===== config.mk =====
export PLATFORM = ihp-sg13g2
export DESIGN_NAME = alu16_pipe_flat
export DESIGN_NICKNAME = d
export VERILOG_FILES = /design/src/rtl/alu16_pipe_if.sv /design/src/rtl/alu16_pipe.sv /design/src/flat_wrapper.sv
export SDC_FILE = /design/constraint.sdc
export NUM_CORES = 1
export LEC_CHECK = 0
export BUFFER_PORTS_ARGS = -buffer_cell sg13g2_buf_2
export CAP_MARGIN = 5
export CORE_UTILIZATION = 45
export CTS_BUF_LIST = sg13g2_buf_4 sg13g2_buf_8 sg13g2_buf_16
export DETAILED_ROUTE_END_ITERATION = 16
export HOLD_SLACK_MARGIN = 0.15
export PLACE_DENSITY = 0.74
export SYNTH_ARGS = -nofsm -noshare
export SYNTH_HDL_FRONTEND = slang
export SYNTH_SLANG_ARGS = --single-unit
export TNS_END_PERCENT = 1

===== constraint.sdc =====
create_clock -name clk -period 2.3 [get_ports clk]
set_input_delay 0.46 -clock clk [delete_from_list [all_inputs] [get_ports clk]]
set_output_delay 0.46 -clock clk [all_outputs]
set_load 0.02 [all_outputs]

===== src/rtl/alu16_pipe_if.sv =====
// rtl/alu16_pipe_if.sv - handshake and data bundle between alu16_pipe and its neighbours
interface alu16_pipe_if #(
    parameter int WIDTH = 16
);
    logic             in_valid;
    logic             in_ready;
    logic [WIDTH-1:0] x;
    logic [WIDTH-1:0] y;
    logic [5:0]       ctrl;
    logic             out_valid;
    logic             out_ready;
    logic [WIDTH-1:0] out;
    logic             zr;
    logic             ng;

    // Upstream producer / downstream consumer side
    modport master (
        output in_valid, x, y, ctrl, out_ready,
        input  in_ready, out_valid, out, zr, ng
    );

    // ALU side
    modport slave (
        input  in_valid, x, y, ctrl, out_ready,
        output in_ready, out_valid, out, zr, ng
    );
endinterface


===== src/rtl/alu16_pipe.sv =====
// rtl/alu16_pipe.sv - two-stage pipelined Hack-style ALU with valid/ready on both sides
module alu16_pipe #(
    parameter int WIDTH = 16
) (
    input  logic        clk,
    input  logic        reset,
    alu16_pipe_if.slave bus
);
    // ctrl = {zx, nx, zy, ny, f, no}
    logic zx, nx, zy, ny;
    assign {zx, nx, zy, ny} = bus.ctrl[5:2];

    // Operand pre-processing feeding stage 1
    logic [WIDTH-1:0] xz, yz, xp, yp;
    assign xz = zx ? '0 : bus.x;
    assign yz = zy ? '0 : bus.y;
    assign xp = nx ? ~xz : xz;
    assign yp = ny ? ~yz : yz;

    // Stage 1 state
    logic             s1_valid;
    logic [WIDTH-1:0] s1_xp;
    logic [WIDTH-1:0] s1_yp;
    logic             s1_f;
    logic             s1_no;

    // Handshake: stage 2 can take new data when empty or being drained this cycle
    logic s2_free, advance, accept;
    assign s2_free      = !bus.out_valid || bus.out_ready;
    assign advance      = s1_valid && s2_free;
    assign bus.in_ready = !reset && (!s1_valid || s2_free);
    assign accept       = bus.in_valid && bus.in_ready;

    // Stage 1: capture pre-processed operands on accept, empty when contents leave with no replacement
    always_ff @(posedge clk) begin
        if (reset) begin
            s1_valid <= 1'b0;
            s1_xp    <= '0;
            s1_yp    <= '0;
            s1_f     <= 1'b0;
            s1_no    <= 1'b0;
        end else if (accept) begin
            s1_valid <= 1'b1;
            s1_xp    <= xp;
            s1_yp    <= yp;
            s1_f     <= bus.ctrl[1];
            s1_no    <= bus.ctrl[0];
        end else if (advance) begin
            s1_valid <= 1'b0;
        end
    end

    // Function and output negation; the adder carry out is intentionally dropped
    logic [WIDTH-1:0] sum, r, res;
    assign sum = s1_xp + s1_yp;
    assign r   = s1_f ? sum : (s1_xp & s1_yp);
    assign res = s1_no ? ~r : r;

    // Stage 2: register the result and flags, hold them while the consumer stalls
    always_ff @(posedge clk) begin
        if (reset) begin
            bus.out_valid <= 1'b0;
            bus.out       <= '0;
            bus.zr        <= 1'b0;
            bus.ng        <= 1'b0;
        end else if (s2_free) begin
            bus.out_valid <= s1_valid;
            if (s1_valid) begin
                bus.out <= res;
                bus.zr  <= (res == '0);
                bus.ng  <= res[WIDTH-1];
            end
        end
    end
endmodule


===== src/flat_wrapper.sv =====
// flat-port wrapper written by rule: the top's interface ports become plain ports
module alu16_pipe_flat 
#(
    parameter int WIDTH = 16
)
  (clk, reset, bus_in_valid, bus_x, bus_y, bus_ctrl, bus_out_ready, bus_in_ready, bus_out_valid, bus_out, bus_zr, bus_ng);
  alu16_pipe_if #(.WIDTH(WIDTH)) bus_i ();
  input  logic clk;
  input  logic reset;
  input wire logic [$bits(bus_i.in_valid)-1:0] bus_in_valid;
  input wire logic [$bits(bus_i.x)-1:0] bus_x;
  input wire logic [$bits(bus_i.y)-1:0] bus_y;
  input wire logic [$bits(bus_i.ctrl)-1:0] bus_ctrl;
  input wire logic [$bits(bus_i.out_ready)-1:0] bus_out_ready;
  output wire logic [$bits(bus_i.in_ready)-1:0] bus_in_ready;
  output wire logic [$bits(bus_i.out_valid)-1:0] bus_out_valid;
  output wire logic [$bits(bus_i.out)-1:0] bus_out;
  output wire logic [$bits(bus_i.zr)-1:0] bus_zr;
  output wire logic [$bits(bus_i.ng)-1:0] bus_ng;
  assign bus_i.in_valid = bus_in_valid;
  assign bus_i.x = bus_x;
  assign bus_i.y = bus_y;
  assign bus_i.ctrl = bus_ctrl;
  assign bus_i.out_ready = bus_out_ready;
  assign bus_in_ready = bus_i.in_ready;
  assign bus_out_valid = bus_i.out_valid;
  assign bus_out = bus_i.out;
  assign bus_zr = bus_i.zr;
  assign bus_ng = bus_i.ng;
  alu16_pipe #(.WIDTH(WIDTH)) u_core (.clk(clk), .reset(reset), .bus(bus_i));
endmodule

==> flow_summary.html, run 1 <==
<table>
<tr><th>Metric</th><th>Value</th></tr>
<tr><th colspan="2">Status</th></tr>
<tr><td>Result of the run</td><td>finished clean</td></tr>
<tr><th colspan="2">Global route</th></tr>
<tr><td>Metal4 GRT Util</td><td>0.00382</td></tr>
<tr><td>Wire length of the first global-routing pass</td><td>26,600 um</td></tr>
<tr><td>GR Util Metal2</td><td>0.199</td></tr>
<tr><td>Vias in the first global route</td><td>4,476</td></tr>
<tr><td>Total global routing track utilization</td><td>0.0785</td></tr>
<tr><td>Sum of overflow across all layers after global routing</td><td>0</td></tr>
<tr><td>Busiest grt layer</td><td>Metal2</td></tr>
<tr><td>Number of antenna violations at the first check in global routing</td><td>0</td></tr>
<tr><td>Maximum number of pins on one net before global-route repair</td><td>9</td></tr>
<tr><td>Metal3 usage in global routing</td><td>0.120</td></tr>
<tr><th colspan="2">Finish</th></tr>
<tr><td>Share of final-layout standard cells stronger than drive strength 1</td><td>0.129</td></tr>
<tr><td>Most common library cell in the layout ignoring fill and taps</td><td>buf_1</td></tr>
<tr><td>Area taken by multi-input logic gates</td><td>0.00490 mm^2</td></tr>
<tr><td>Synthesis-to-finish area growth</td><td>16.2%</td></tr>
<tr><td>Filler instances</td><td>1,075</td></tr>
<tr><td>Count of nets after finishing</td><td>806</td></tr>
<tr><td>Commonest cells after routing, fill and taps aside</td><td>93 x buf_1, 67 x buf_2, 57 x o21ai_1, 57 x nor2_1, 53 x tiehi</td></tr>
<tr><td>Sequential cell area</td><td>0.00261 mm^2</td></tr>
<tr><td>Number of diodes</td><td>0</td></tr>
<tr><td>Final Cell Area</td><td>0.00943 mm^2</td></tr>
<tr><th colspan="2">Synthesis</th></tr>
<tr><td>Post-synthesis sequential element count</td><td>53</td></tr>
<tr><td>Main flop type after synthesis</td><td>dfrbpq_1</td></tr>
<tr><td>Synth Instances</td><td>599</td></tr>
<tr><td>Count of cell types in the netlist</td><td>37</td></tr>
<tr><td>Avg Cell Area, Syn</td><td>13.6 um^2</td></tr>
<tr><td>Mapped cell area</td><td>0.00812 mm^2</td></tr>
<tr><td>Warnings, synthesis</td><td>1</td></tr>
<tr><td>Portion of the post-synthesis area used by sequential elements</td><td>0.320</td></tr>
<tr><th colspan="2">Die</th></tr>
<tr><td>Tap cell count</td><td>0</td></tr>
<tr><td>X dimension of the die</td><td>169 um</td></tr>
<tr><td>Effective utilization at floorplan</td><td>0.458</td></tr>
<tr><td># IOs</td><td>62</td></tr>
<tr><td>Die outline height</td><td>169 um</td></tr>
<tr><td>Full die area</td><td>0.0287 mm^2</td></tr>
<tr><td>Standard cell core area</td><td>0.0177 mm^2</td></tr>
<tr><td>Core Rows</td><td>35</td></tr>
<tr><th colspan="2">Worst setup path</th></tr>
<tr><td>Most common cell type on the critical path</td><td>buf_1</td></tr>
<tr><td>Kind of launch point of the worst setup path</td><td>flop</td></tr>
<tr><td>Critical path required time</td><td>2.42 ns</td></tr>
<tr><td>Worst-path fanout max</td><td>6</td></tr>
<tr><td>Arrival time worst endpoint</td><td>2.40 ns</td></tr>
<tr><td>Delay of the slowest cell on the worst path</td><td>0.24 ns</td></tr>
<tr><td>Type of the worst setup path</td><td>flop to flop</td></tr>
<tr><td>Crit-path slowest cell</td><td>or3_2</td></tr>
<tr><td>Endpoint class of the critical path</td><td>flop</td></tr>
<tr><td>Critical-path cell list</td><td>a21o_1, a221oi_1, o21ai_1, buf_2, a21oi_2, buf_8, a21oi_1, or3_2, buf_1, buf_1, o21ai_1, nand4_1, and3_1, buf_1, a21o_1, nand3_1</td></tr>
<tr><th colspan="2">Placed design</th></tr>
<tr><td>Weighted congestion reported at the end of routability-driven placement</td><td>0.514</td></tr>
<tr><td>Count of input and output buffers</td><td>61</td></tr>
<tr><td>Instance area after placement</td><td>0.00892 mm^2</td></tr>
<tr><td>DP Wirelength</td><td>13,100 um</td></tr>
<tr><th colspan="2">STA</th></tr>
<tr><td>Share of the clock period used by the worst path</td><td>0.993</td></tr>
<tr><td>Final count of hold timing violations</td><td>0</td></tr>
<tr><td>Maximum clock frequency</td><td>0.438 GHz</td></tr>
<tr><td>Worst-case hold slack</td><td>0.304 ns</td></tr>
<tr><td>RSZ-0062 raised after global routing</td><td>yes</td></tr>
<tr><td>Worst slew margin</td><td>0.861</td></tr>
<tr><td>Worst Clk Skew</td><td>0.00303 ns</td></tr>
<tr><td>Slew Limit Fails</td><td>0</td></tr>
<tr><td>Setup violators final</td><td>0</td></tr>
<tr><td>Slew at the pin with the worst max-slew slack</td><td>0.349 ns</td></tr>
<tr><td>Number of max-fanout violations in the final report</td><td>0</td></tr>
<tr><td>Period minus WS final</td><td>2.28 ns</td></tr>
<tr><th colspan="2">Clocking</th></tr>
<tr><td>Clock tree from TritonCTS</td><td>done</td></tr>
<tr><td>H-tree Lvls</td><td>3</td></tr>
<tr><td>Clock Latency Late Sink</td><td>0.24 ns</td></tr>
<tr><td>Clock-pin slew reported for the worst setup and hold paths after clock tree synthesis</td><td>0.05 ns</td></tr>
<tr><td>Clock buffers created by TritonCTS</td><td>9</td></tr>
<tr><td>Buffer type at the clock tree root</td><td>buf_4</td></tr>
<tr><td>Sinks on the clock net</td><td>53</td></tr>
<tr><td>Maximum buffer depth of the clock tree</td><td>2</td></tr>
<tr><th colspan="2">Routing</th></tr>
<tr><td>DRC violation total after the first TritonRoute iteration</td><td>448</td></tr>
<tr><td>Count of unresolved DRC violations after routing</td><td>0</td></tr>
<tr><td>Antenna-violating nets left</td><td>0</td></tr>
<tr><td>Post-Route WL</td><td>16,800 um</td></tr>
<tr><td>Detail-routed net length per standard cell</td><td>22.0 um</td></tr>
<tr><td>Detailed-route via count</td><td>4,565</td></tr>
<tr><td>Per-cell via count in the routed design</td><td>5.97</td></tr>
<tr><td>Number of optimization iterations in the first detailed-route pass</td><td>4</td></tr>
<tr><th colspan="2">Power</th></tr>
<tr><td>Standby leakage power</td><td>0.548 uW</td></tr>
<tr><td>Maximum vdd ir drop</td><td>5.42 mV</td></tr>
<tr><td>Post-layout power</td><td>2200 uW</td></tr>
<tr><td>Power per cell area</td><td>234 mW/mm^2</td></tr>
<tr><th colspan="2">Hold path</th></tr>
<tr><td>Hold Crit Class</td><td>flop to flop</td></tr>
<tr><th colspan="2">Flow run</th></tr>
<tr><td>Max-capacitance violation count</td><td>0</td></tr>
</table>
[flip-flops by register name (all words and copies together) (netlist names)]
signal                flops
u_core.s1_f               1
u_core.s1_yp             16
u_core.bus.out           16
u_core.bus.out_valid      1
u_core.s1_no              1
u_core.s1_xp             16
u_core.s1_valid           1
u_core.bus.zr             1
[through the flow]
step,util,setup WS [ns],TNS (ns),instances
finish,0.532,0.0157,0,765
global route,0.532,-0.158,-0.375,765
CTS,0.513,0.00173,0,728
detailed placement,0.504,-0.0501,-0.0740,714
global placement,0.504,0.112,0,714
floorplan,-,0.272,0,651
[critical path, delay by kind of cell (launching register included)]
| family | cells | cell delay, ns |
|---|---|---|
| buffers and inverters | 5 | 0.48 |
| flip-flops | 1 | 0.21 |
| AND/OR/NAND/NOR | 4 | 0.57 |
| AO/OA/AOI/OAI | 7 | 0.91 |
[power breakdown]
group / total, uW / internal [uW] / switching (uW)
clock network: 351 / 148 / 203
registers: 1380 / 1330 / 51.1
logic: 471 / 205 / 266
total: 2200 / 1680 / 520
[worst paths after layout]
kind / start / endpoint / slack [ns] / cells after the start
setup / recovery: u_core.s1_xp[0] / u_core.bus.out[15] / 0.02 / 16
hold / removal: u_core.bus.out[13] / u_core.bus.out[13] / 0.30 / 2
setup reg to reg: u_core.s1_xp[0] / u_core.bus.out[15] / 0.02 / 16
hold reg to reg: u_core.bus.out[13] / u_core.bus.out[13] / 0.30 / 2
[layout make-up]
| type | instances | share of cell area |
|---|---|---|
| clock buffers | 9 | 0.0138 |
| flip-flops and latches | 53 | 0.277 |
| multi-input cells | 471 | 0.520 |
| inverters | 15 | 0.00866 |
| repair buffers | 161 | 0.138 |
| clock inverters | 3 | 0.00173 |
| tie cells | 53 | 0.0408 |
[cell families after synthesis]
family,share of synthesized area
DFF,0.320
buffers and inverters,0.0802
xor gates and xnor gates,0.0948
muxes,0.00670
and+or+nand+nor,0.327
AOI/OAI and AO/OA,0.171
other,0.000894
[cells in the mapped netlist (6+ instances only)]
master | n | area (um^2)
buf_1 | 38 | 276
nand2_1 | 36 | 261
nor2_1 | 57 | 414
inv_1 | 15 | 81.6
a21oi_1 | 42 | 381
xor2_1 | 6 | 87.1
nor3_1 | 19 | 172
buf_4 | 7 | 102
nand3b_1 | 41 | 521
nor4_1 | 8 | 87.1
or2_1 | 9 | 81.6
dfrbpq_1 | 53 | 2600
buf_2 | 11 | 99.8
xnor2_1 | 47 | 682
a21o_1 | 10 | 127
or4_1 | 6 | 87.1
o21ai_1 | 57 | 517
nand4_1 | 12 | 131
a221oi_1 | 17 | 247
nand2b_1 | 8 | 72.6
nor2b_1 | 36 | 327
and2_1 | 9 | 81.6
nand3_1 | 23 | 209
[metal layers]
layer / part of all wire / vias to the layer above / wire length [um]
Metal3: 0.43 / 172 / 7190
Metal1: - / 2393 / -
Metal4: 0.077 / 0 / 1290
Metal2: 0.50 / 2000 / 8340
Metal5: 0 / - / 0
[what timing repair did]
action,in CTS,in global routing
setup endpoints to repair,2,3
cloned,0,0
setup buffers,2,37
pin swaps,3,35
resized for setup,0,18
hold buffers,0,0
No activity file was read; power rests on OpenSTA's default activity.
==> run 2, diff against run 1 <==
- CORE_MARGIN: unset -> 17
- CORE_UTILIZATION: 45 -> 53
- CTS_CLUSTER_DIAMETER: unset -> 30
- PLACE_DENSITY: 0.74 -> 0.84
==> flow_summary.html, run 2 (synthesized netlist as in run 1, its figures left out) <==
<table>
<tr><th>Metric</th><th>Value</th></tr>
<tr><th colspan="2">Die</th></tr>
<tr><td>Core Rows</td><td>32</td></tr>
<tr><td># IOs</td><td>62</td></tr>
<tr><td>Standard cell core area</td><td>0.0149 mm^2</td></tr>
<tr><td>Full die area</td><td>0.0249 mm^2</td></tr>
<tr><td>Effective utilization at floorplan</td><td>0.544</td></tr>
<tr><td>Die outline height</td><td>158 um</td></tr>
<tr><td>X dimension of the die</td><td>158 um</td></tr>
<tr><td>Tap cell count</td><td>0</td></tr>
<tr><th colspan="2">Hold path</th></tr>
<tr><td>Number of cells on the worst hold path</td><td>2</td></tr>
<tr><td>Source of the worst hold timing path</td><td>u_core.bus.out[12]</td></tr>
<tr><td>Worst Hold Path EP</td><td>u_core.bus.out[12]</td></tr>
<tr><td>Hold Crit Class</td><td>flop to flop</td></tr>
<tr><th colspan="2">Routing</th></tr>
<tr><td>Count of unresolved DRC violations after routing</td><td>0</td></tr>
<tr><td>Metal4 WL</td><td>1010 um</td></tr>
<tr><td>Post-route Metal2 wirelength</td><td>8610 um</td></tr>
<tr><td>Antenna-violating nets left</td><td>0</td></tr>
<tr><td>Routed length on Metal3</td><td>6930 um</td></tr>
<tr><td>Detailed-route via count</td><td>4,570</td></tr>
<tr><td>Top layer used by detailed routing</td><td>Metal5</td></tr>
<tr><td>Post-Route WL</td><td>16,600 um</td></tr>
<tr><td>DRC violation total after the first TritonRoute iteration</td><td>484</td></tr>
<tr><td>Number of optimization iterations in the first detailed-route pass</td><td>5</td></tr>
<tr><td>Detail-routed net length per standard cell</td><td>22.3 um</td></tr>
<tr><td>Per-cell via count in the routed design</td><td>6.14</td></tr>
<tr><th colspan="2">Worst setup path</th></tr>
<tr><td>Gate family responsible for the most delay along the worst path</td><td>simple AND/OR/NAND/NOR gates</td></tr>
<tr><td>Endpoint class of the critical path</td><td>flop</td></tr>
<tr><td>Number of buffer and inverter instances along the worst setup path</td><td>2</td></tr>
<tr><td>Critical-path cell list</td><td>and2_2, buf_1, nor3_1, o21ai_1, buf_2, a21oi_2, or4_1, o21ai_1, a221oi_1, or4_1, nor4_2, and4_1, or3_1</td></tr>
<tr><td>Type of the worst setup path</td><td>flop to flop</td></tr>
<tr><td>Worst-path fanout max</td><td>8</td></tr>
<tr><td>Crit-path slowest cell</td><td>dfrbpq_2</td></tr>
<tr><td>Cell depth of the worst flop-to-flop path</td><td>13</td></tr>
<tr><td>Destination of the worst register-to-register timing path</td><td>u_core.bus.zr</td></tr>
<tr><td>R2R setup slack</td><td>0.14 ns</td></tr>
<tr><td>Delay of the slowest cell on the worst path</td><td>0.24 ns</td></tr>
<tr><td>RR Startpoint</td><td>u_core.s1_xp[4]</td></tr>
<tr><td>Critical path required time</td><td>2.43 ns</td></tr>
<tr><td>Arrival time worst endpoint</td><td>2.29 ns</td></tr>
<tr><td>Kind of launch point of the worst setup path</td><td>flop</td></tr>
<tr><th colspan="2">STA</th></tr>
<tr><td>Worst-case hold slack</td><td>0.299 ns</td></tr>
<tr><td>Setup ws final</td><td>0.141 ns</td></tr>
<tr><td>Number of max-fanout violations in the final report</td><td>0</td></tr>
<tr><td>Setup violators final</td><td>0</td></tr>
<tr><td>Slew at the pin with the worst max-slew slack</td><td>0.331 ns</td></tr>
<tr><td>Post-route setup TNS</td><td>0 ns</td></tr>
<tr><td>Worst slew margin</td><td>0.868</td></tr>
<tr><td>Slew Limit Fails</td><td>0</td></tr>
<tr><td>Share of the clock period used by the worst path</td><td>0.939</td></tr>
<tr><td>Worst Clk Skew</td><td>0.00757 ns</td></tr>
<tr><td>Maximum clock frequency</td><td>0.463 GHz</td></tr>
<tr><td>Final count of hold timing violations</td><td>0</td></tr>
<tr><td>Period minus WS final</td><td>2.16 ns</td></tr>
<tr><th colspan="2">Power</th></tr>
<tr><td>Maximum vdd ir drop</td><td>4.11 mV</td></tr>
<tr><td>Switching Share</td><td>0.237</td></tr>
<tr><td>Share of total power in combinational logic</td><td>0.210</td></tr>
<tr><td>Part of the total power dissipated in the clock network</td><td>0.162</td></tr>
<tr><td>Power per cell area</td><td>237 mW/mm^2</td></tr>
<tr><td>Post-layout power</td><td>2200 uW</td></tr>
<tr><td>Standby leakage power</td><td>0.387 uW</td></tr>
<tr><td>NetSw</td><td>522 uW</td></tr>
<tr><td>Sequential group share of total power</td><td>0.629</td></tr>
<tr><td>Internal power contribution</td><td>1670 uW</td></tr>
<tr><th colspan="2">Finish</th></tr>
<tr><td>Number of diodes</td><td>0</td></tr>
<tr><td>Synthesis-to-finish area growth</td><td>14.3%</td></tr>
<tr><td>Registers with the most flip-flops</td><td>u_core.bus.out: 16 flops, u_core.s1_xp: 16 flops, u_core.s1_yp: 16 flops</td></tr>
<tr><td>Commonest cells after routing, fill and taps aside</td><td>71 x buf_2, 68 x buf_1, 57 x o21ai_1, 57 x nor2_1, 53 x tiehi</td></tr>
<tr><td>Count of nets after finishing</td><td>785</td></tr>
<tr><td>Most common library cell in the layout ignoring fill and taps</td><td>buf_2</td></tr>
<tr><td>Share of final-layout standard cells stronger than drive strength 1</td><td>0.137</td></tr>
<tr><th colspan="2">Clocking</th></tr>
<tr><td>Clock buffers created by TritonCTS</td><td>9</td></tr>
<tr><td>Clock tree from TritonCTS</td><td>done</td></tr>
<tr><td>H-tree Lvls</td><td>3</td></tr>
<tr><td>Buffer type at the clock tree root</td><td>buf_4</td></tr>
<tr><td>Maximum buffer depth of the clock tree</td><td>2</td></tr>
<tr><td>Sinks on the clock net</td><td>53</td></tr>
<tr><td>Clock-pin slew reported for the worst setup and hold paths after clock tree synthesis</td><td>0.05 ns</td></tr>
<tr><td>Clock Latency Late Sink</td><td>0.24 ns</td></tr>
<tr><th colspan="2">Global route</th></tr>
<tr><td>Vias in the first global route</td><td>4,243</td></tr>
<tr><td>Maximum number of pins on one net before global-route repair</td><td>9</td></tr>
<tr><td>Total global routing track utilization</td><td>0.0888</td></tr>
<tr><td>Number of antenna violations at the first check in global routing</td><td>0</td></tr>
<tr><td>Sum of overflow across all layers after global routing</td><td>0</td></tr>
<tr><td>Wire length of the first global-routing pass</td><td>26,000 um</td></tr>
<tr><th colspan="2">Placed design</th></tr>
<tr><td>DP Wirelength</td><td>13,200 um</td></tr>
<tr><td>Count of input and output buffers</td><td>61</td></tr>
<tr><td>Place WS</td><td>0.0324 ns</td></tr>
<tr><td>Weighted congestion reported at the end of routability-driven placement</td><td>0.516</td></tr>
<tr><th colspan="2">Flow run</th></tr>
<tr><td>Max-capacitance violation count</td><td>0</td></tr>
<tr><th colspan="2">Status</th></tr>
<tr><td>Result of the run</td><td>finished clean</td></tr>
</table>
==> run 2: changes by cell type in the layout (fill, tap and decap cells not counted), sizes merged <==
cell  before  now
buf      170  149
==> run 2: layout make-up <==
type / count / area (um^2)
clock buffer: 9 / 131
clock inverter: 3 / 16.3
sequential: 53 / 2610
timing repair buffer: 140 / 1150
multi-input combinational: 471 / 4910
inverter: 15 / 81.6
fill: 831 / 5640
tie: 53 / 385
==> run 2: layer usage <==
metal / global-route usage / up-vias
Metal1: - / 2351
Metal2: 0.234 / 2008
Metal3: 0.131 / 209
Metal4: 0.00239 / 2
Metal5: 0 / -
==> run 2: per-stage QoR <==
stage | instance area (um^2) | instances | util
2_1_floorplan | 8500 | 651 | -
3_3_place_gp | 8930 | 712 | 0.598
3_5_place_dp | 8930 | 712 | 0.598
4_1_cts | 9070 | 724 | 0.608
5_1_grt | 9280 | 744 | 0.622
6_report | 9280 | 744 | 0.622
==> run 2: how the worst max path moves through the flow <==
stage                    start             to  depth (start not counted)  slack (ns)
6_report       u_core.s1_xp[4]  u_core.bus.zr                         13        0.14
5_1_grt        u_core.s1_xp[1]  u_core.bus.zr                         13       -0.01
4_1_cts        u_core.s1_yp[0]  u_core.bus.zr                         11        0.01
3_5_place_dp   u_core.s1_xp[1]  u_core.bus.zr                         11        0.03
3_3_place_gp   u_core.s1_xp[1]  u_core.bus.zr                         11        0.14
2_1_floorplan  u_core.s1_xp[4]  u_core.bus.zr                         13        0.27
==> run 2: power by group through the flow <==
stage	Combinational [uW]	Clock, uW	Sequential, uW
after floorplan	355	0	1370
after global placement	419	0	1390
after detailed placement	437	0	1400
after CTS	439	366	1380
after global routing	509	401	1390
final	460	355	1380
==> run 2: timing repair <==
item,CTS,global route
resized for setup,0,15
setup buffers,0,20
endpoints found under the setup margin,0,3
hold buffers,0,0
==> run 2: tightest hold or removal path, cell delays in order, from the launching register on <==
cell      delay [ns]
dfrbpq_1        0.18
nand2_1         0.03
a21oi_1         0.05
==> run 3, diff against run 2 <==
- clock period: 2.3 -> 2.18 ns (I/O delays scaled with it)
==> flow_summary.html, run 3 (synthesized netlist as in run 1, its figures left out) <==
<table>
<tr><th>Metric</th><th>Value</th></tr>
<tr><th colspan="2">STA</th></tr>
<tr><td>Period minus WS final</td><td>2.11 ns</td></tr>
<tr><td>Maximum clock frequency</td><td>0.473 GHz</td></tr>
<tr><td>Setup violators final</td><td>0</td></tr>
<tr><td>Worst Clk Skew</td><td>0.00835 ns</td></tr>
<tr><td>Worst slew margin</td><td>0.864</td></tr>
<tr><td>RSZ-0062 raised after global routing</td><td>yes</td></tr>
<tr><td>Slew at the pin with the worst max-slew slack</td><td>0.342 ns</td></tr>
<tr><td>Share of the clock period used by the worst path</td><td>0.970</td></tr>
<tr><td>Final count of hold timing violations</td><td>0</td></tr>
<tr><td>Slew Limit Fails</td><td>0</td></tr>
<tr><td>Number of max-fanout violations in the final report</td><td>0</td></tr>
<tr><th colspan="2">Die</th></tr>
<tr><td>Tap cell count</td><td>0</td></tr>
<tr><td>Standard cell core area</td><td>0.0149 mm^2</td></tr>
<tr><td>Die outline height</td><td>158 um</td></tr>
<tr><td>X dimension of the die</td><td>158 um</td></tr>
<tr><td># IOs</td><td>62</td></tr>
<tr><td>Full die area</td><td>0.0249 mm^2</td></tr>
<tr><td>Effective utilization at floorplan</td><td>0.544</td></tr>
<tr><td>Core Rows</td><td>32</td></tr>
<tr><th colspan="2">Worst setup path</th></tr>
<tr><td>Number of buffer and inverter instances along the worst setup path</td><td>2</td></tr>
<tr><td>Critical-path cell list</td><td>a21o_1, a221oi_1, buf_2, buf_1, or2_1, nand2_1, a221oi_1, nand4_1, a21oi_2, o21ai_1, or4_1, a221oi_1, or3_1</td></tr>
<tr><td>Most common cell type on the critical path</td><td>a221oi_1</td></tr>
<tr><td>Delay of the slowest cell on the worst path</td><td>0.26 ns</td></tr>
<tr><td>Gate family responsible for the most delay along the worst path</td><td>compound AO/OA/AOI/OAI gates</td></tr>
<tr><td>Crit-path slowest cell</td><td>a221oi_1</td></tr>
<tr><td>Critical path required time</td><td>2.31 ns</td></tr>
<tr><td>Worst-path fanout max</td><td>7</td></tr>
<tr><td>Arrival time worst endpoint</td><td>2.24 ns</td></tr>
<tr><td>Kind of launch point of the worst setup path</td><td>flop</td></tr>
<tr><td>Type of the worst setup path</td><td>flop to flop</td></tr>
<tr><td>Endpoint class of the critical path</td><td>flop</td></tr>
<tr><th colspan="2">Finish</th></tr>
<tr><td>Registers with the most flip-flops</td><td>u_core.bus.out: 16 flops, u_core.s1_xp: 16 flops, u_core.s1_yp: 16 flops</td></tr>
<tr><td>Most common library cell in the layout ignoring fill and taps</td><td>buf_1</td></tr>
<tr><td>Synthesis-to-finish area growth</td><td>16.6%</td></tr>
<tr><td>Count of nets after finishing</td><td>807</td></tr>
<tr><td>Filler instances</td><td>801</td></tr>
<tr><td>Commonest cells after routing, fill and taps aside</td><td>88 x buf_1, 71 x buf_2, 57 x o21ai_1, 57 x nor2_1, 53 x tiehi</td></tr>
<tr><td>Number of diodes</td><td>0</td></tr>
<tr><td>Share of final-layout standard cells stronger than drive strength 1</td><td>0.137</td></tr>
<tr><td>Final Cell Area</td><td>0.00947 mm^2</td></tr>
<tr><th colspan="2">Clocking</th></tr>
<tr><td>Clock-pin slew reported for the worst setup and hold paths after clock tree synthesis</td><td>0.06 ns</td></tr>
<tr><td>Clock buffers created by TritonCTS</td><td>9</td></tr>
<tr><td>Buffer type at the clock tree root</td><td>buf_4</td></tr>
<tr><td>Maximum buffer depth of the clock tree</td><td>2</td></tr>
<tr><td>Sinks on the clock net</td><td>53</td></tr>
<tr><td>H-tree Lvls</td><td>3</td></tr>
<tr><td>Clock tree from TritonCTS</td><td>done</td></tr>
<tr><td>Clock Latency Late Sink</td><td>0.24 ns</td></tr>
<tr><th colspan="2">Routing</th></tr>
<tr><td>Number of optimization iterations in the first detailed-route pass</td><td>5</td></tr>
<tr><td>Metal4 WL</td><td>1030 um</td></tr>
<tr><td>DRC violation total after the first TritonRoute iteration</td><td>436</td></tr>
<tr><td>Antenna-violating nets left</td><td>0</td></tr>
<tr><td>Post-Route WL</td><td>16,500 um</td></tr>
<tr><td>Count of unresolved DRC violations after routing</td><td>0</td></tr>
<tr><td>Post-route Metal2 wirelength</td><td>8450 um</td></tr>
<tr><td>Detailed-route via count</td><td>4,628</td></tr>
<tr><td>Routed length on Metal3</td><td>7030 um</td></tr>
<tr><td>Detail-routed net length per standard cell</td><td>21.6 um</td></tr>
<tr><td>Per-cell via count in the routed design</td><td>6.04</td></tr>
<tr><th colspan="2">Status</th></tr>
<tr><td>Result of the run</td><td>finished clean</td></tr>
<tr><th colspan="2">Placed design</th></tr>
<tr><td>Instance area after placement</td><td>0.00910 mm^2</td></tr>
<tr><td>Count of input and output buffers</td><td>61</td></tr>
<tr><td>Weighted congestion reported at the end of routability-driven placement</td><td>0.513</td></tr>
<tr><td>DP Wirelength</td><td>13,200 um</td></tr>
<tr><th colspan="2">Global route</th></tr>
<tr><td>Maximum number of pins on one net before global-route repair</td><td>9</td></tr>
<tr><td>Total global routing track utilization</td><td>0.0907</td></tr>
<tr><td>Sum of overflow across all layers after global routing</td><td>0</td></tr>
<tr><td>Wire length of the first global-routing pass</td><td>26,700 um</td></tr>
<tr><td>Vias in the first global route</td><td>4,532</td></tr>
<tr><td>Number of antenna violations at the first check in global routing</td><td>0</td></tr>
<tr><th colspan="2">Flow run</th></tr>
<tr><td>Max-capacitance violation count</td><td>0</td></tr>
<tr><th colspan="2">Power</th></tr>
<tr><td>Maximum vdd ir drop</td><td>2.72 mV</td></tr>
<tr><td>Standby leakage power</td><td>0.383 uW</td></tr>
<tr><td>Post-layout power</td><td>2330 uW</td></tr>
<tr><td>Power per cell area</td><td>246 mW/mm^2</td></tr>
<tr><th colspan="2">Hold path</th></tr>
<tr><td>Hold Crit Class</td><td>flop to flop</td></tr>
</table>
==> run 3: cell types whose count changed in the layout (fill, tap and decap cells not counted), sizes merged <==
| cell | delta |
|---|---|
| buf | +22 |
==> run 3: worst paths after layout <==
path,from,to,slack [ns],cells after the start
setup / recovery,u_core.s1_yp[2],u_core.bus.zr,0.07,13
setup reg to reg,u_core.s1_yp[2],u_core.bus.zr,0.07,13
hold / removal,u_core.bus.out[13],u_core.bus.out[13],0.30,2
hold reg to reg,u_core.bus.out[13],u_core.bus.out[13],0.30,2
==> run 3: final cells by class <==
type	instances	area [um^2]	share of cell area
Inverter	15	81.6	0.00862
Multi-Input combinational cell	471	4900	0.518
Timing Repair Buffer	162	1340	0.142
Clock inverter	3	16.3	0.00172
Tie cell	53	385	0.0406
Clock buffer	9	131	0.0138
Sequential cell	53	2610	0.275
==> run 3: where the power goes <==
part           internal (uW)  switching (uW)
combinational            219             284
sequential              1400            51.2
clock                    157             218
total                   1780             553
==> run 3: timing repair <==
| action | 4_1_cts | 5_1_grt |
|---|---|---|
| resized for setup | 0 | 15 |
| hold buffers | 0 | 0 |
| setup endpoints to repair | 1 | 4 |
| pin swaps | 1 | 28 |
| setup buffers | 1 | 20 |
==> run 3: metal layers <==
metal / up-vias / track usage / share of wire
Metal5: - / 0 / 0.00018
Metal4: 2 / 0.00276 / 0.062
Metal3: 206 / 0.137 / 0.43
Metal2: 2026 / 0.234 / 0.51
Metal1: 2394 / - / -
==> run 3: metrics by stage <==
step / util / hold slack (ns) / worst slack [ns] / TNS [ns] / cells
after floorplan: - / 0.282 / 0.152 / 0 / 651
after global placement: 0.610 / 0.282 / 0.144 / 0 / 733
after detailed placement: 0.610 / 0.289 / 0.0236 / 0 / 733
after CTS: 0.620 / 0.304 / 0.0152 / 0 / 746
after global routing: 0.635 / 0.329 / -0.0947 / -0.131 / 766
final: 0.635 / 0.299 / 0.0655 / 0 / 766
==> run 3: worst reg2reg max path, stage delays in order, from the launching register on <==
cell      delay, ns
dfrbpq_1       0.24
a21o_1         0.13
a221oi_1       0.15
buf_2          0.13
buf_1          0.10
or2_1          0.10
nand2_1        0.06
a221oi_1       0.26
nand4_1        0.21
a21oi_2        0.13
o21ai_1        0.10
or4_1          0.21
a221oi_1       0.09
or3_1          0.10
